$ cat src/rtl/eeg_dct_pkg.sv
// Shared types and constants for the EEG-to-DCT framing path.
// One frame is eight signed 8-bit samples; the DCT core produces 19-bit coefficients.
package eeg_dct_pkg;

    localparam int unsigned FRAME_LEN = 8;
    localparam int unsigned SAMPLE_W  = 8;
    localparam int unsigned COEF_W    = 19;

    typedef logic signed [SAMPLE_W-1:0] sample_t;
    // Element 0 is the oldest sample of the frame.
    typedef sample_t [FRAME_LEN-1:0] frame_t;

endpackage

$ cat src/rtl/eeg_dct_pingpong_bank.sv
// Ping-pong sample store: one bank collects samples while the other presents a frame.
// A full write bank waits as "pending" until the presented frame is consumed.
module eeg_dct_pingpong_bank
    import eeg_dct_pkg::*;
#(
    parameter int unsigned FRAME_LEN = eeg_dct_pkg::FRAME_LEN
) (
    input  logic    i_clk,
    input  logic    i_rst,
    input  logic    i_wr_en,
    input  sample_t i_wr_data,
    input  logic    i_flush,
    input  logic    i_consume,
    output frame_t  o_frame,
    output logic    o_valid,
    output logic    o_full
);

    localparam int unsigned      IDX_W    = $clog2(FRAME_LEN);
    localparam logic [IDX_W-1:0] LAST_IDX = IDX_W'(FRAME_LEN - 1);

    frame_t           r_wr_bank;
    frame_t           r_rd_bank;
    frame_t           w_fill;
    logic [IDX_W-1:0] r_wr_idx;
    logic             r_full;
    logic             r_valid;
    logic             w_complete;
    logic             w_swap;

    // Flush wins over a completing write, so a flushed 8th sample never swaps in.
    assign w_complete = i_wr_en & ~i_flush & (r_wr_idx == LAST_IDX);
    assign w_swap     = ~i_flush & (r_full | w_complete) & (~r_valid | i_consume);

    // Write bank as it will look including this cycle's sample, so a swap
    // on the completing write carries the 8th sample straight across.
    always_comb begin
        w_fill = r_wr_bank;
        if (i_wr_en) begin
            w_fill[r_wr_idx] = i_wr_data;
        end
    end

    always_ff @(posedge i_clk or posedge i_rst) begin
        if (i_rst) begin
            r_wr_bank <= '0;
            r_rd_bank <= '0;
            r_wr_idx  <= '0;
            r_full    <= 1'b0;
            r_valid   <= 1'b0;
        end else begin
            if (i_wr_en && !i_flush) begin
                r_wr_bank[r_wr_idx] <= i_wr_data;
            end

            if (w_swap) begin
                r_rd_bank <= w_fill;
                r_valid   <= 1'b1;
            end else if (i_consume) begin
                r_valid <= 1'b0;
            end

            if (i_flush || w_swap) begin
                r_wr_idx <= '0;
                r_full   <= 1'b0;
            end else if (w_complete) begin
                r_wr_idx <= '0;
                r_full   <= 1'b1;
            end else if (i_wr_en) begin
                r_wr_idx <= r_wr_idx + 1'b1;
            end
        end
    end

    assign o_frame = r_rd_bank;
    assign o_valid = r_valid;
    assign o_full  = r_full;

endmodule

$ cat src/rtl/eeg_dct_framer.sv
// Frames a serial EEG sample stream into 8-sample blocks for the 8-point DCT core,
// driving its capture/select strobes and tracking coefficient latency.
module eeg_dct_framer
    import eeg_dct_pkg::*;
#(
    parameter int unsigned FRAME_LEN = eeg_dct_pkg::FRAME_LEN,
    parameter int unsigned DCT_LAT   = 1,
    parameter int unsigned CNT_W     = 16
) (
    input  logic             clk,
    input  logic             rst,
    input  logic             blk_enable,
    input  logic             flush,
    input  sample_t          sample_in,
    input  logic             sample_valid,
    output logic             sample_ready,
    input  logic             frame_ready,
    output logic             frame_valid,
    output sample_t          samp0,
    output sample_t          samp1,
    output sample_t          samp2,
    output sample_t          samp3,
    output sample_t          samp4,
    output sample_t          samp5,
    output sample_t          samp6,
    output sample_t          samp7,
    output logic             dct_en,
    output logic             dct_cs,
    output logic             coef_valid,
    output logic [CNT_W-1:0] frame_cnt,
    output logic             overflow
);

    logic               r_live;
    logic               r_dct_cs;
    logic               r_overflow;
    logic [DCT_LAT-1:0] r_coef_pipe;
    logic [CNT_W-1:0]   r_frame_cnt;

    logic   w_sample_ready;
    logic   w_accept;
    logic   w_dct_en;
    logic   w_bank_full;
    logic   w_frame_valid;
    frame_t w_frame;

    // r_live holds sample_ready low for the first cycle after reset release.
    assign w_sample_ready = r_live & blk_enable & ~(w_bank_full & w_frame_valid);
    assign w_accept       = sample_valid & w_sample_ready;
    assign w_dct_en       = w_frame_valid & frame_ready;

    eeg_dct_pingpong_bank #(
        .FRAME_LEN (FRAME_LEN)
    ) u_bank (
        .i_clk     (clk),
        .i_rst     (rst),
        .i_wr_en   (w_accept),
        .i_wr_data (sample_in),
        .i_flush   (flush),
        .i_consume (w_dct_en),
        .o_frame   (w_frame),
        .o_valid   (w_frame_valid),
        .o_full    (w_bank_full)
    );

    always_ff @(posedge clk or posedge rst) begin
        if (rst) begin
            r_live      <= 1'b0;
            r_dct_cs    <= 1'b0;
            r_overflow  <= 1'b0;
            r_coef_pipe <= '0;
            r_frame_cnt <= '0;
        end else begin
            r_live     <= 1'b1;
            r_dct_cs   <= blk_enable;
            r_overflow <= r_overflow | (sample_valid & blk_enable & ~w_sample_ready);
            if (w_dct_en) begin
                r_frame_cnt <= r_frame_cnt + CNT_W'(1);
            end
            r_coef_pipe[0] <= w_dct_en;
            for (int unsigned i = 1; i < DCT_LAT; i++) begin
                r_coef_pipe[i] <= r_coef_pipe[i-1];
            end
        end
    end

    assign sample_ready = w_sample_ready;
    assign frame_valid  = w_frame_valid;
    assign dct_en       = w_dct_en;
    assign dct_cs       = r_dct_cs;
    assign coef_valid   = r_coef_pipe[DCT_LAT-1];
    assign frame_cnt    = r_frame_cnt;
    assign overflow     = r_overflow;

    assign samp0 = w_frame[0];
    assign samp1 = w_frame[1];
    assign samp2 = w_frame[2];
    assign samp3 = w_frame[3];
    assign samp4 = w_frame[4];
    assign samp5 = w_frame[5];
    assign samp6 = w_frame[6];
    assign samp7 = w_frame[7];

endmodule

$ cat config.mk
export PLATFORM = asap7
export DESIGN_NAME = eeg_dct_framer
export DESIGN_NICKNAME = d
export VERILOG_FILES = /design/src/rtl/eeg_dct_pkg.sv /design/src/rtl/eeg_dct_pingpong_bank.sv /design/src/rtl/eeg_dct_framer.sv
export SDC_FILE = /design/constraint.sdc
export NUM_CORES = 1
export LEC_CHECK = 0
export BUFFER_PORTS_ARGS = -buffer_cell BUFx2_ASAP7_75t_R
export CAP_MARGIN = 20
export CORE_ASPECT_RATIO = 0.75
export CORE_UTILIZATION = 53
export CORNER = TC
export DETAILED_ROUTE_END_ITERATION = 8
export PLACE_DENSITY = 0.87
export SYNTH_ARGS = -nofsm -noshare
export SYNTH_HDL_FRONTEND = slang
export SYNTH_SLANG_ARGS = --single-unit
$ cat constraint.sdc
# times in ps, capacitances in fF
create_clock -name clk -period 642 [get_ports clk]
set_clock_uncertainty 5 [all_clocks]
set_input_delay 64.2 -clock clk [delete_from_list [all_inputs] [get_ports clk]]
set_output_delay 64.2 -clock clk [all_outputs]
set_load 2 [all_outputs]
==> results.yml, run 1 <==
status:
  status: "finished clean"
clocking:
  path_clk_slew_ps: 16
  postCtsSetupRepairBufs: 0
  cts_inserted_buffers: 17
  cts_tree: "done"
  cts_htree_levels: 4
  clk_latency_ps: 84
  cts_buffer_depth: 2
  cts_sinks: 153
  cts_root_buffer: "BUFx4"
setup_path:
  cp.arrival_ps: 558
  critPathKind: "flip-flop to flip-flop"
  cp-start-kind: "flip-flop"
  required_ps: 697
  reg2reg_from: "u_bank.r_wr_idx[2]"
  cp_cell_sequence: "NOR2x1 > AND3x1 > AO32x1 > BUFx3 > OA211x2 > AOI21x1"
  cpPeakStageDelay_ps: 116
  slowest_stage: "DFFASRHQNx1"
  ff2ff_setup_slack_ps: 139
  cp-startpoint: "u_bank.r_wr_idx[2]"
  crit_fanout: 41
  worst_setup_path_end_kind: "flip-flop"
sta:
  finalHoldViolCount: 0
  slew_viol_final: 0
  setup_slack_ps: 139
  worstMarginPinSlew_ps: 231
  period_share: 0.783
  setup_tns_ps: 0
  fmax_mhz: 1990
  slew-limit-headroom: 0.277
  grt_setup_unrepaired: "false"
  setup_viol: 0
  period_needed_ps: 503
global_route:
  grt_max_degree: 88
  grt_usage: 0.104
  grt_pass1_wl_microns: 3550
  grt_pass1_vias: 6778
  grt_overflow: 0
placed_design:
  preCtsSetupSlack_ps: 155
  place_congestion: 0.574
  placed_cell_area_sq_um: 122
  port_buffers: 99
  hpwl_microns: 1560
synth:
  ys_seq_area_frac: 0.535
  synth-simple-area-share: 0.140
  yosys_warnings: 1
  avgSynthCellArea_sq_um: 0.151
  synth_fa_ha_area_frac: 0
  synthXorXnorAreaFrac: 0.0151
  synth-compound-area-share: 0.234
  synthCells: 720
  synth-seq-cells: 153
  synth.cell_area_sq_um: 108
  synth_comb_area_leader: "compound AO/OA/AOI/OAI gates"
  ys_types: 23
layout:
  fill_cells: 1025
  final_common_cell: "TIEHIx1"
  diodes: 0
  syn_to_final_growth_pct: 17.2
  layout-drive-gt1-share: 0.307
  nets: 962
  final_area_sq_um: 127
  layout_common_cells: "154 x TIEHIx1, 153 x DFFASRHQNx1, 103 x BUFx2, 100 x INVx1, 81 x NAND2x1"
routing:
  ant_nets: 0
  finalWirelength_microns: 2260
  dr.pass1.iters: 4
  drt_iter0_drc: 306
  vias_per_cell: 7.22
  wl_per_cell_microns: 2.15
  drc: 0
  routed-via-count: 7585
flow_run:
  drv_cap: 0
power_and_ir_drop:
  pwr_density_cell_nw_per_um2: 4610
  p_leak_nw: 104
  total_power_mw: 0.585
  peakVddDrop_mv: 2.30
worst_hold_path:
  hp-class: "primary input to async pin"
floorplan:
  ios: 100
  coreArea_sq_um: 200
  die_x_microns: 18.5
  dieArea_sq_um: 266
  die_y_microns: 14.4
  rows: 45
  start_util: 0.542
-- what timing repair did --
action | CTS | global route
hold buffers | 2 | 1
gates resized for setup | 0 | 0
hold endpoints to repair | 1 | 1
-- through the flow --
stage	std cells	hold slack, ps	util
3_5_place_dp	1016	51.9	0.608
2_1_floorplan	873	48.8	-
4_1_cts	1049	2.40	0.634
5_1_grt	1050	7.78	0.635
3_3_place_gp	1016	51.6	0.608
6_report	1050	6.24	0.635
-- final timing paths --
path,to,depth (start not counted)
worst max-delay path,u_bank.o_frame[21],6
worst min-delay path,frame_cnt[9],2
worst max register to register,u_bank.o_frame[21],6
worst min register to register,u_bank.r_wr_bank[9],1
max in group asynchronous,u_bank.r_wr_bank[1],3
min in group clk,u_bank.r_wr_idx[2],3
-- state kept, by name, summed over array words and instances (netlist names) --
signal,count
u_bank.o_frame,64
overflow,1
u_bank.o_full,1
u_bank.r_wr_idx,3
u_bank.r_wr_bank,64
u_bank.o_valid,1
frame_cnt,16
coef_valid,1
r_live,1
dct_cs,1
-- synth_stat cells --
master / count / area share
AOI21x1: 56 / 0.060
XNOR2x1: 2 / 0.0032
OR3x1: 37 / 0.030
AND3x1: 5 / 0.0040
AND5x1: 2 / 0.0022
OR2x2: 12 / 0.0097
OA21x2: 65 / 0.061
OAI21x1: 15 / 0.016
OA31x2: 1 / 0.0020
DFFASRHQNx1: 153 / 0.54
XNOR2x2: 8 / 0.012
BUFx2: 45 / 0.030
AO21x1: 41 / 0.033
NAND2x1: 81 / 0.065
OR5x1: 4 / 0.0043
AO32x1: 1 / 0.0011
AND2x2: 15 / 0.012
OA211x2: 56 / 0.060
BUFx3: 5 / 0.0040
NOR2x1: 4 / 0.0032
OR4x1: 10 / 0.0094
TIEHIx1: 1 / 0.00040
INVx1: 101 / 0.041
-- cell type report --
| class | instances | area, sq um | area share |
|---|---|---|---|
| tie cells | 154 | 6.74 | 0.0530 |
| clock inverters | 8 | 0.714 | 0.00563 |
| multi-input cells | 415 | 42.2 | 0.332 |
| well taps | 90 | 2.62 | 0.0207 |
| clock buffers | 23 | 4.40 | 0.0347 |
| repair buffers | 106 | 7.84 | 0.0618 |
| flip-flops and latches | 153 | 58.0 | 0.457 |
| inverters | 101 | 4.46 | 0.0351 |
-- metal layers --
| layer | vias up | GRT usage | wire, microns |
|---|---|---|---|
| M7 | - | 0 | 0 |
| M6 | 0 | 0 | 0 |
| M4 | 63 | 0.0340 | 363 |
| M1 | 2690 | - | - |
| M3 | 717 | 0.192 | 1050 |
| M5 | 0 | 0.0248 | 52 |
| M2 | 4115 | 0.264 | 794 |
-- where the power goes --
part	total, mW	internal, mW	leakage [nW]	switching (mW)
Combinational	0.0620	0.0267	66.4	0.0352
Sequential	0.268	0.256	30.0	0.0122
Clock	0.256	0.146	7.34	0.110
-- critical path: cells and delay by family (launching register included) --
kind	cells	cell delay, ps
AO/OA/AOI/OAI	3	167
flip-flops	1	116
AND/OR/NAND/NOR	2	106
buffers and inverters	1	69
-- logic make-up (layout without fill, tap and decap cells) --
kind of cell | count (synthesis) | in the layout
compound gates | 235 | 235
simple gates | 170 | 170
flops | 153 | 153
buf+inv | 151 | 238
xor+xnor | 10 | 10
other cells | 1 | 154
Note: power is estimated with default switching activity, not from simulation.
==> run 2, diff against run 1 <==
- clock period: 642 -> 475 ps (I/O delays scaled with it)
==> run 2 against run 1 <==
The flow now finishes with violations (hold timing, slew limit). Critical path depth decreased by 1. Final area increased by 1.2%. Non-clock buffer count increased by 19. Clock power increased by 36%. Via count increased by 1.3%. Sequential share of layout area decreased by 0.54 points. Core utilization increased by 0.77 points. Die area unchanged.
==> results.yml, run 2 (synthesis gave the netlist of run 1 again) <==
status:
  status: "finished with violations"
  violations: "hold timing, slew limit"
routing:
  route.m4.wl_microns: 374
  vias_per_cell: 7.18
  drt_iter0_drc: 266
  routed-wl-m3_microns: 1100
  wl_per_cell_microns: 2.17
  routed-via-count: 7682
  finalWirelength_microns: 2330
  dr.pass1.iters: 4
  drc: 0
  drt-m2-wl_microns: 806
  ant_nets: 0
placed_design:
  dpl.cell_count: 1025
  place_congestion: 0.601
  port_buffers: 99
  hpwl_microns: 1610
layout:
  final_core_utilization: 0.642
  layout_common_cells: "154 x TIEHIx1, 153 x DFFASRHQNx1, 117 x BUFx2, 100 x INVx1, 81 x NAND2x1"
  syn_to_final_growth_pct: 18.6
  diodes: 0
  nets: 981
  layout-drive-gt1-share: 0.321
  fin_cells: 1070
  final_common_cell: "TIEHIx1"
floorplan:
  rows: 45
  coreArea_sq_um: 200
  dieArea_sq_um: 266
  die_x_microns: 18.5
  die_y_microns: 14.4
  ios: 100
  start_util: 0.542
setup_path:
  cp.arrival_ps: 455
  cp-start-kind: "flip-flop"
  cp-startpoint: "u_bank.o_valid"
  cpPeakStageDelay_ps: 100
  ff2ff_setup_slack_ps: 91
  crit_fanout: 16
  r2r_cells: 5
  r2r-end: "u_bank.r_wr_bank[11]"
  cp_cell_sequence: "OR2x2 > AND5x1 > AND3x1 > BUFx3 > OAI21x1"
  worst_setup_path_end_kind: "flip-flop"
  reg2reg_from: "u_bank.o_valid"
  slowest_stage: "AND3x1"
  cpLargestDelayFamily: "simple AND/OR/NAND/NOR gates"
  path_buf_inv: 1
  critPathKind: "flip-flop to flip-flop"
  required_ps: 546
clocking:
  cts_sinks: 153
  cts_root_buffer: "BUFx4"
  postCtsSetupRepairBufs: 0
  cts_htree_levels: 4
  cts_resized: 0
  cts_inserted_buffers: 17
  clk_latency_ps: 84
  path_clk_slew_ps: 15
  cts.hold.buffers_added: 5
  cts_buffer_depth: 2
  cts_tree: "done"
power_and_ir_drop:
  pwr_density_cell_nw_per_um2: 6210
  peakVddDrop_mv: 3.98
  p_leak_nw: 106
sta:
  period_needed_ps: 384
  hold_slack_ps: -2.83
  slew_viol_final: 29
  setup_viol: 0
  grt_setup_unrepaired: "false"
  setup_tns_ps: 0
  worstMarginPinSlew_ps: 335
  period_share: 0.809
  slew-limit-headroom: -0.0482
  finalHoldViolCount: 3
  fmax_mhz: 2600
global_route:
  grt_max_degree: 97
  grt_usage: 0.107
  grt_pass1_wl_microns: 3660
  grt_pass1_vias: 6814
  grt_overflow: 0
flow_run:
  drv_cap: 0
worst_hold_path:
  hp-class: "primary input to async pin"
run 2: cell count changes in the layout (fill, tap and decap cells not counted):
cell | previous run | this run
BUFx2 | 103 | 117
BUFx3 | 3 | 13
BUFx8 | 2 | 4
BUFx10 | 19 | 18
BUFx6f | 1 | 0
INVx4 | 4 | 3
INVx5 | 3 | 1
INVx3 | 2 | 1
run 2: metrics by stage:
step	total power [mW]	setup WS, ps	hold WS [ps]	cell area [sq um]
global placement	0.452	104	51.8	122
floorplan	0.437	7.31	32.1	115
finish	0.798	90.8	-2.83	129
detailed placement	0.453	98.8	51.8	122
global route	0.816	79.6	0.802	129
CTS	0.796	96.6	0.761	128
run 2: tightest hold or removal path, delay by kind of cell:
family,cells,cell delay [ps]
buffers and inverters,3,80
run 2: routing by layer:
| layer | vias to the layer above | track usage | part of all wire |
|---|---|---|---|
| M1 | 2731 | - | - |
| M2 | 4222 | 0.269 | 0.35 |
| M3 | 660 | 0.199 | 0.47 |
| M4 | 69 | 0.0415 | 0.16 |
| M5 | 0 | 0.0203 | 0.020 |
| M6 | 0 | 0 | 0 |
| M7 | - | 0 | 0 |
run 2: report_power, final:
| group | internal, mW | leakage [nW] | switching (mW) | total (mW) |
|---|---|---|---|---|
| logic | 0.0376 | 68.6 | 0.0494 | 0.0871 |
| clock network | 0.206 | 7.35 | 0.142 | 0.348 |
| registers | 0.346 | 30.0 | 0.0162 | 0.362 |
| total | 0.590 | 106 | 0.208 | 0.798 |
run 2: worst max-delay path by stage:
stage,slack (ps),end,depth (start not counted)
5_1_grt,80,u_bank.r_wr_bank[15],5
6_report,91,u_bank.r_wr_bank[11],5
3_3_place_gp,104,u_bank.o_frame[10],6
4_1_cts,97,u_bank.r_wr_bank[31],6
3_5_place_dp,99,u_bank.r_wr_bank[12],5
2_1_floorplan,7,coef_valid,1
run 2: cell type report:
cell class,count,area (sq um)
Tap cell,90,2.62
Inverter,101,4.46
Timing Repair Buffer,125,9.30
Clock inverter,4,0.350
Fill cell,1007,71.6
Tie cell,154,6.74
Multi-Input combinational cell,415,42.2
Sequential cell,153,58.0
Clock buffer,28,4.84
==> run 3, diff against run 2 <==
- PLACE_DENSITY: 0.87 -> 0.9
- clock period: 475 -> 310 ps (I/O delays scaled with it)
==> run 3 against run 2 <==
Register-to-register slack got worse by 94 ps. The run ends with setup timing unresolved. Sequential cell count unchanged. Combinational power increased by 65%. First-iteration DRC count increased by 2.3%. Wire length increased by 6.8%. Final area increased by 3.7%. Sequential power increased by 53%.
==> results.yml, run 3 (synthesis gave the netlist of run 1 again) <==
power_and_ir_drop:
  p_leak_nw: 116
  peakVddDrop_mv: 5.17
  total_power_mw: 1.23
  pwr_density_cell_nw_per_um2: 9210
setup_path:
  cp-start-kind: "flip-flop"
  crit_fanout: 22
  cp.arrival_ps: 373
  worst_setup_path_end_kind: "flip-flop"
  critPathKind: "flip-flop to flip-flop"
  required_ps: 370
floorplan:
  dieArea_sq_um: 266
  rows: 45
  start_util: 0.542
  ios: 100
  die_x_microns: 18.5
  die_y_microns: 14.4
  coreArea_sq_um: 200
layout:
  layout_common_cells: "154 x TIEHIx1, 153 x DFFASRHQNx1, 123 x BUFx2, 100 x INVx1, 75 x NAND2x1"
  final_area_sq_um: 133
  final_core_utilization: 0.666
  diodes: 0
  fin_cells: 1108
  syn_to_final_growth_pct: 23.0
  nets: 1019
  final_common_cell: "TIEHIx1"
  layout-drive-gt1-share: 0.354
routing:
  drt_iter0_drc: 272
  drc: 0
  finalWirelength_microns: 2480
  wl_per_cell_microns: 2.24
  vias_per_cell: 7.26
  dr.pass1.iters: 4
  ant_nets: 0
  routed-via-count: 8044
placed_design:
  placed_cell_area_sq_um: 126
  dpl.cell_count: 1051
  hpwl_microns: 1670
  port_buffers: 99
  preCtsSetupSlack_ps: -0.629
  place_congestion: 0.584
global_route:
  grt_max_degree: 61
  grt_pass1_vias: 7234
  grt_pass1_wl_microns: 3840
  grt_overflow: 0
  grt_usage: 0.113
clocking:
  cts_htree_levels: 4
  cts_root_buffer: "BUFx4"
  cts_buffer_depth: 2
  cts_sinks: 153
  cts_inserted_buffers: 17
  cts_tree: "done"
  path_clk_slew_ps: 17
  clk_latency_ps: 85
sta:
  slew-limit-headroom: 0.516
  period_needed_ps: 313
  worstMarginPinSlew_ps: 155
  slew_viol_final: 0
  setup_viol: 13
  finalHoldViolCount: 0
  setup_slack_ps: -3.24
  fmax_mhz: 3190
  period_share: 1.01
  grt_setup_unrepaired: "true"
status:
  status: "finished with violations"
  violations: "setup timing"
worst_hold_path:
  hp-class: "primary input to flip-flop"
flow_run:
  drv_cap: 0
-- run 3: changes by cell type in the layout (fill, tap and decap cells not counted), sizes merged --
cell / previous run / this run
BUF: 153 / 187
INV: 105 / 109
-- run 3: through the flow --
step                hold slack (ps)  setup TNS (ps)
finish                         3.29           -17.7
global route                  0.350            -134
CTS                           0.467               0
detailed placement             39.8          -0.629
global placement               40.1               0
floorplan                      15.6           -17.0
-- run 3: power by group --
part	leakage [nW]	switching [mW]	internal (mW)
clock network	7.28	0.231	0.301
logic	78.8	0.0801	0.0639
registers	30.0	0.0242	0.529
-- run 3: worst max-delay path: stages, from the launching register on --
cell and delay [ps]:
DFFASRHQNx1 76, OR2x2 35, AND5x1 30, AO32x1 44, BUFx10 34, OA211x2 46, AOI21x1 15
-- run 3: layout make-up --
cell class	instances	area (sq um)
fill	913	66.8
sequential	153	58.0
multi-input combinational	415	42.7
timing repair buffer	163	13.6
tie	154	6.74
inverter	101	4.46
clock buffer	24	4.40
tap	90	2.62
clock inverter	8	0.700
-- run 3: final timing paths --
path / startpoint / endpoint / slack [ps] / cells past startpoint
worst max-delay path: u_bank.o_valid / u_bank.o_frame[32] / -3 / 6
worst min-delay path: sample_in[5] / u_bank.r_wr_bank[45] / 3 / 3
worst max register to register: u_bank.o_valid / u_bank.o_frame[32] / -3 / 6
worst min register to register: u_bank.r_wr_bank[9] / u_bank.r_wr_bank[9] / 52 / 1
max in group asynchronous: rst / u_bank.o_frame[27] / 170 / 6
min in group asynchronous: rst / u_bank.o_frame[49] / 19 / 5
-- run 3: timing repair --
| action | in CTS | in global routing |
|---|---|---|
| setup buffers | 2 | 1 |
| pin swaps | 1 | 17 |
| cloned | 0 | 2 |
| resized for setup | 0 | 8 |
| hold buffers | 18 | 2 |
| hold endpoints to repair | 130 | 3 |
| endpoints found under the setup margin | 16 | 74 |
-- run 3: layer usage --
layer	wire (microns)	part of all wire	GRT usage	up-vias
M7	0	0	0	-
M6	6	0.0024	0	0
M5	54	0.022	0.0242	4
M4	411	0.17	0.0367	84
M3	1230	0.50	0.223	734
M2	781	0.31	0.274	4415
M1	-	-	-	2807
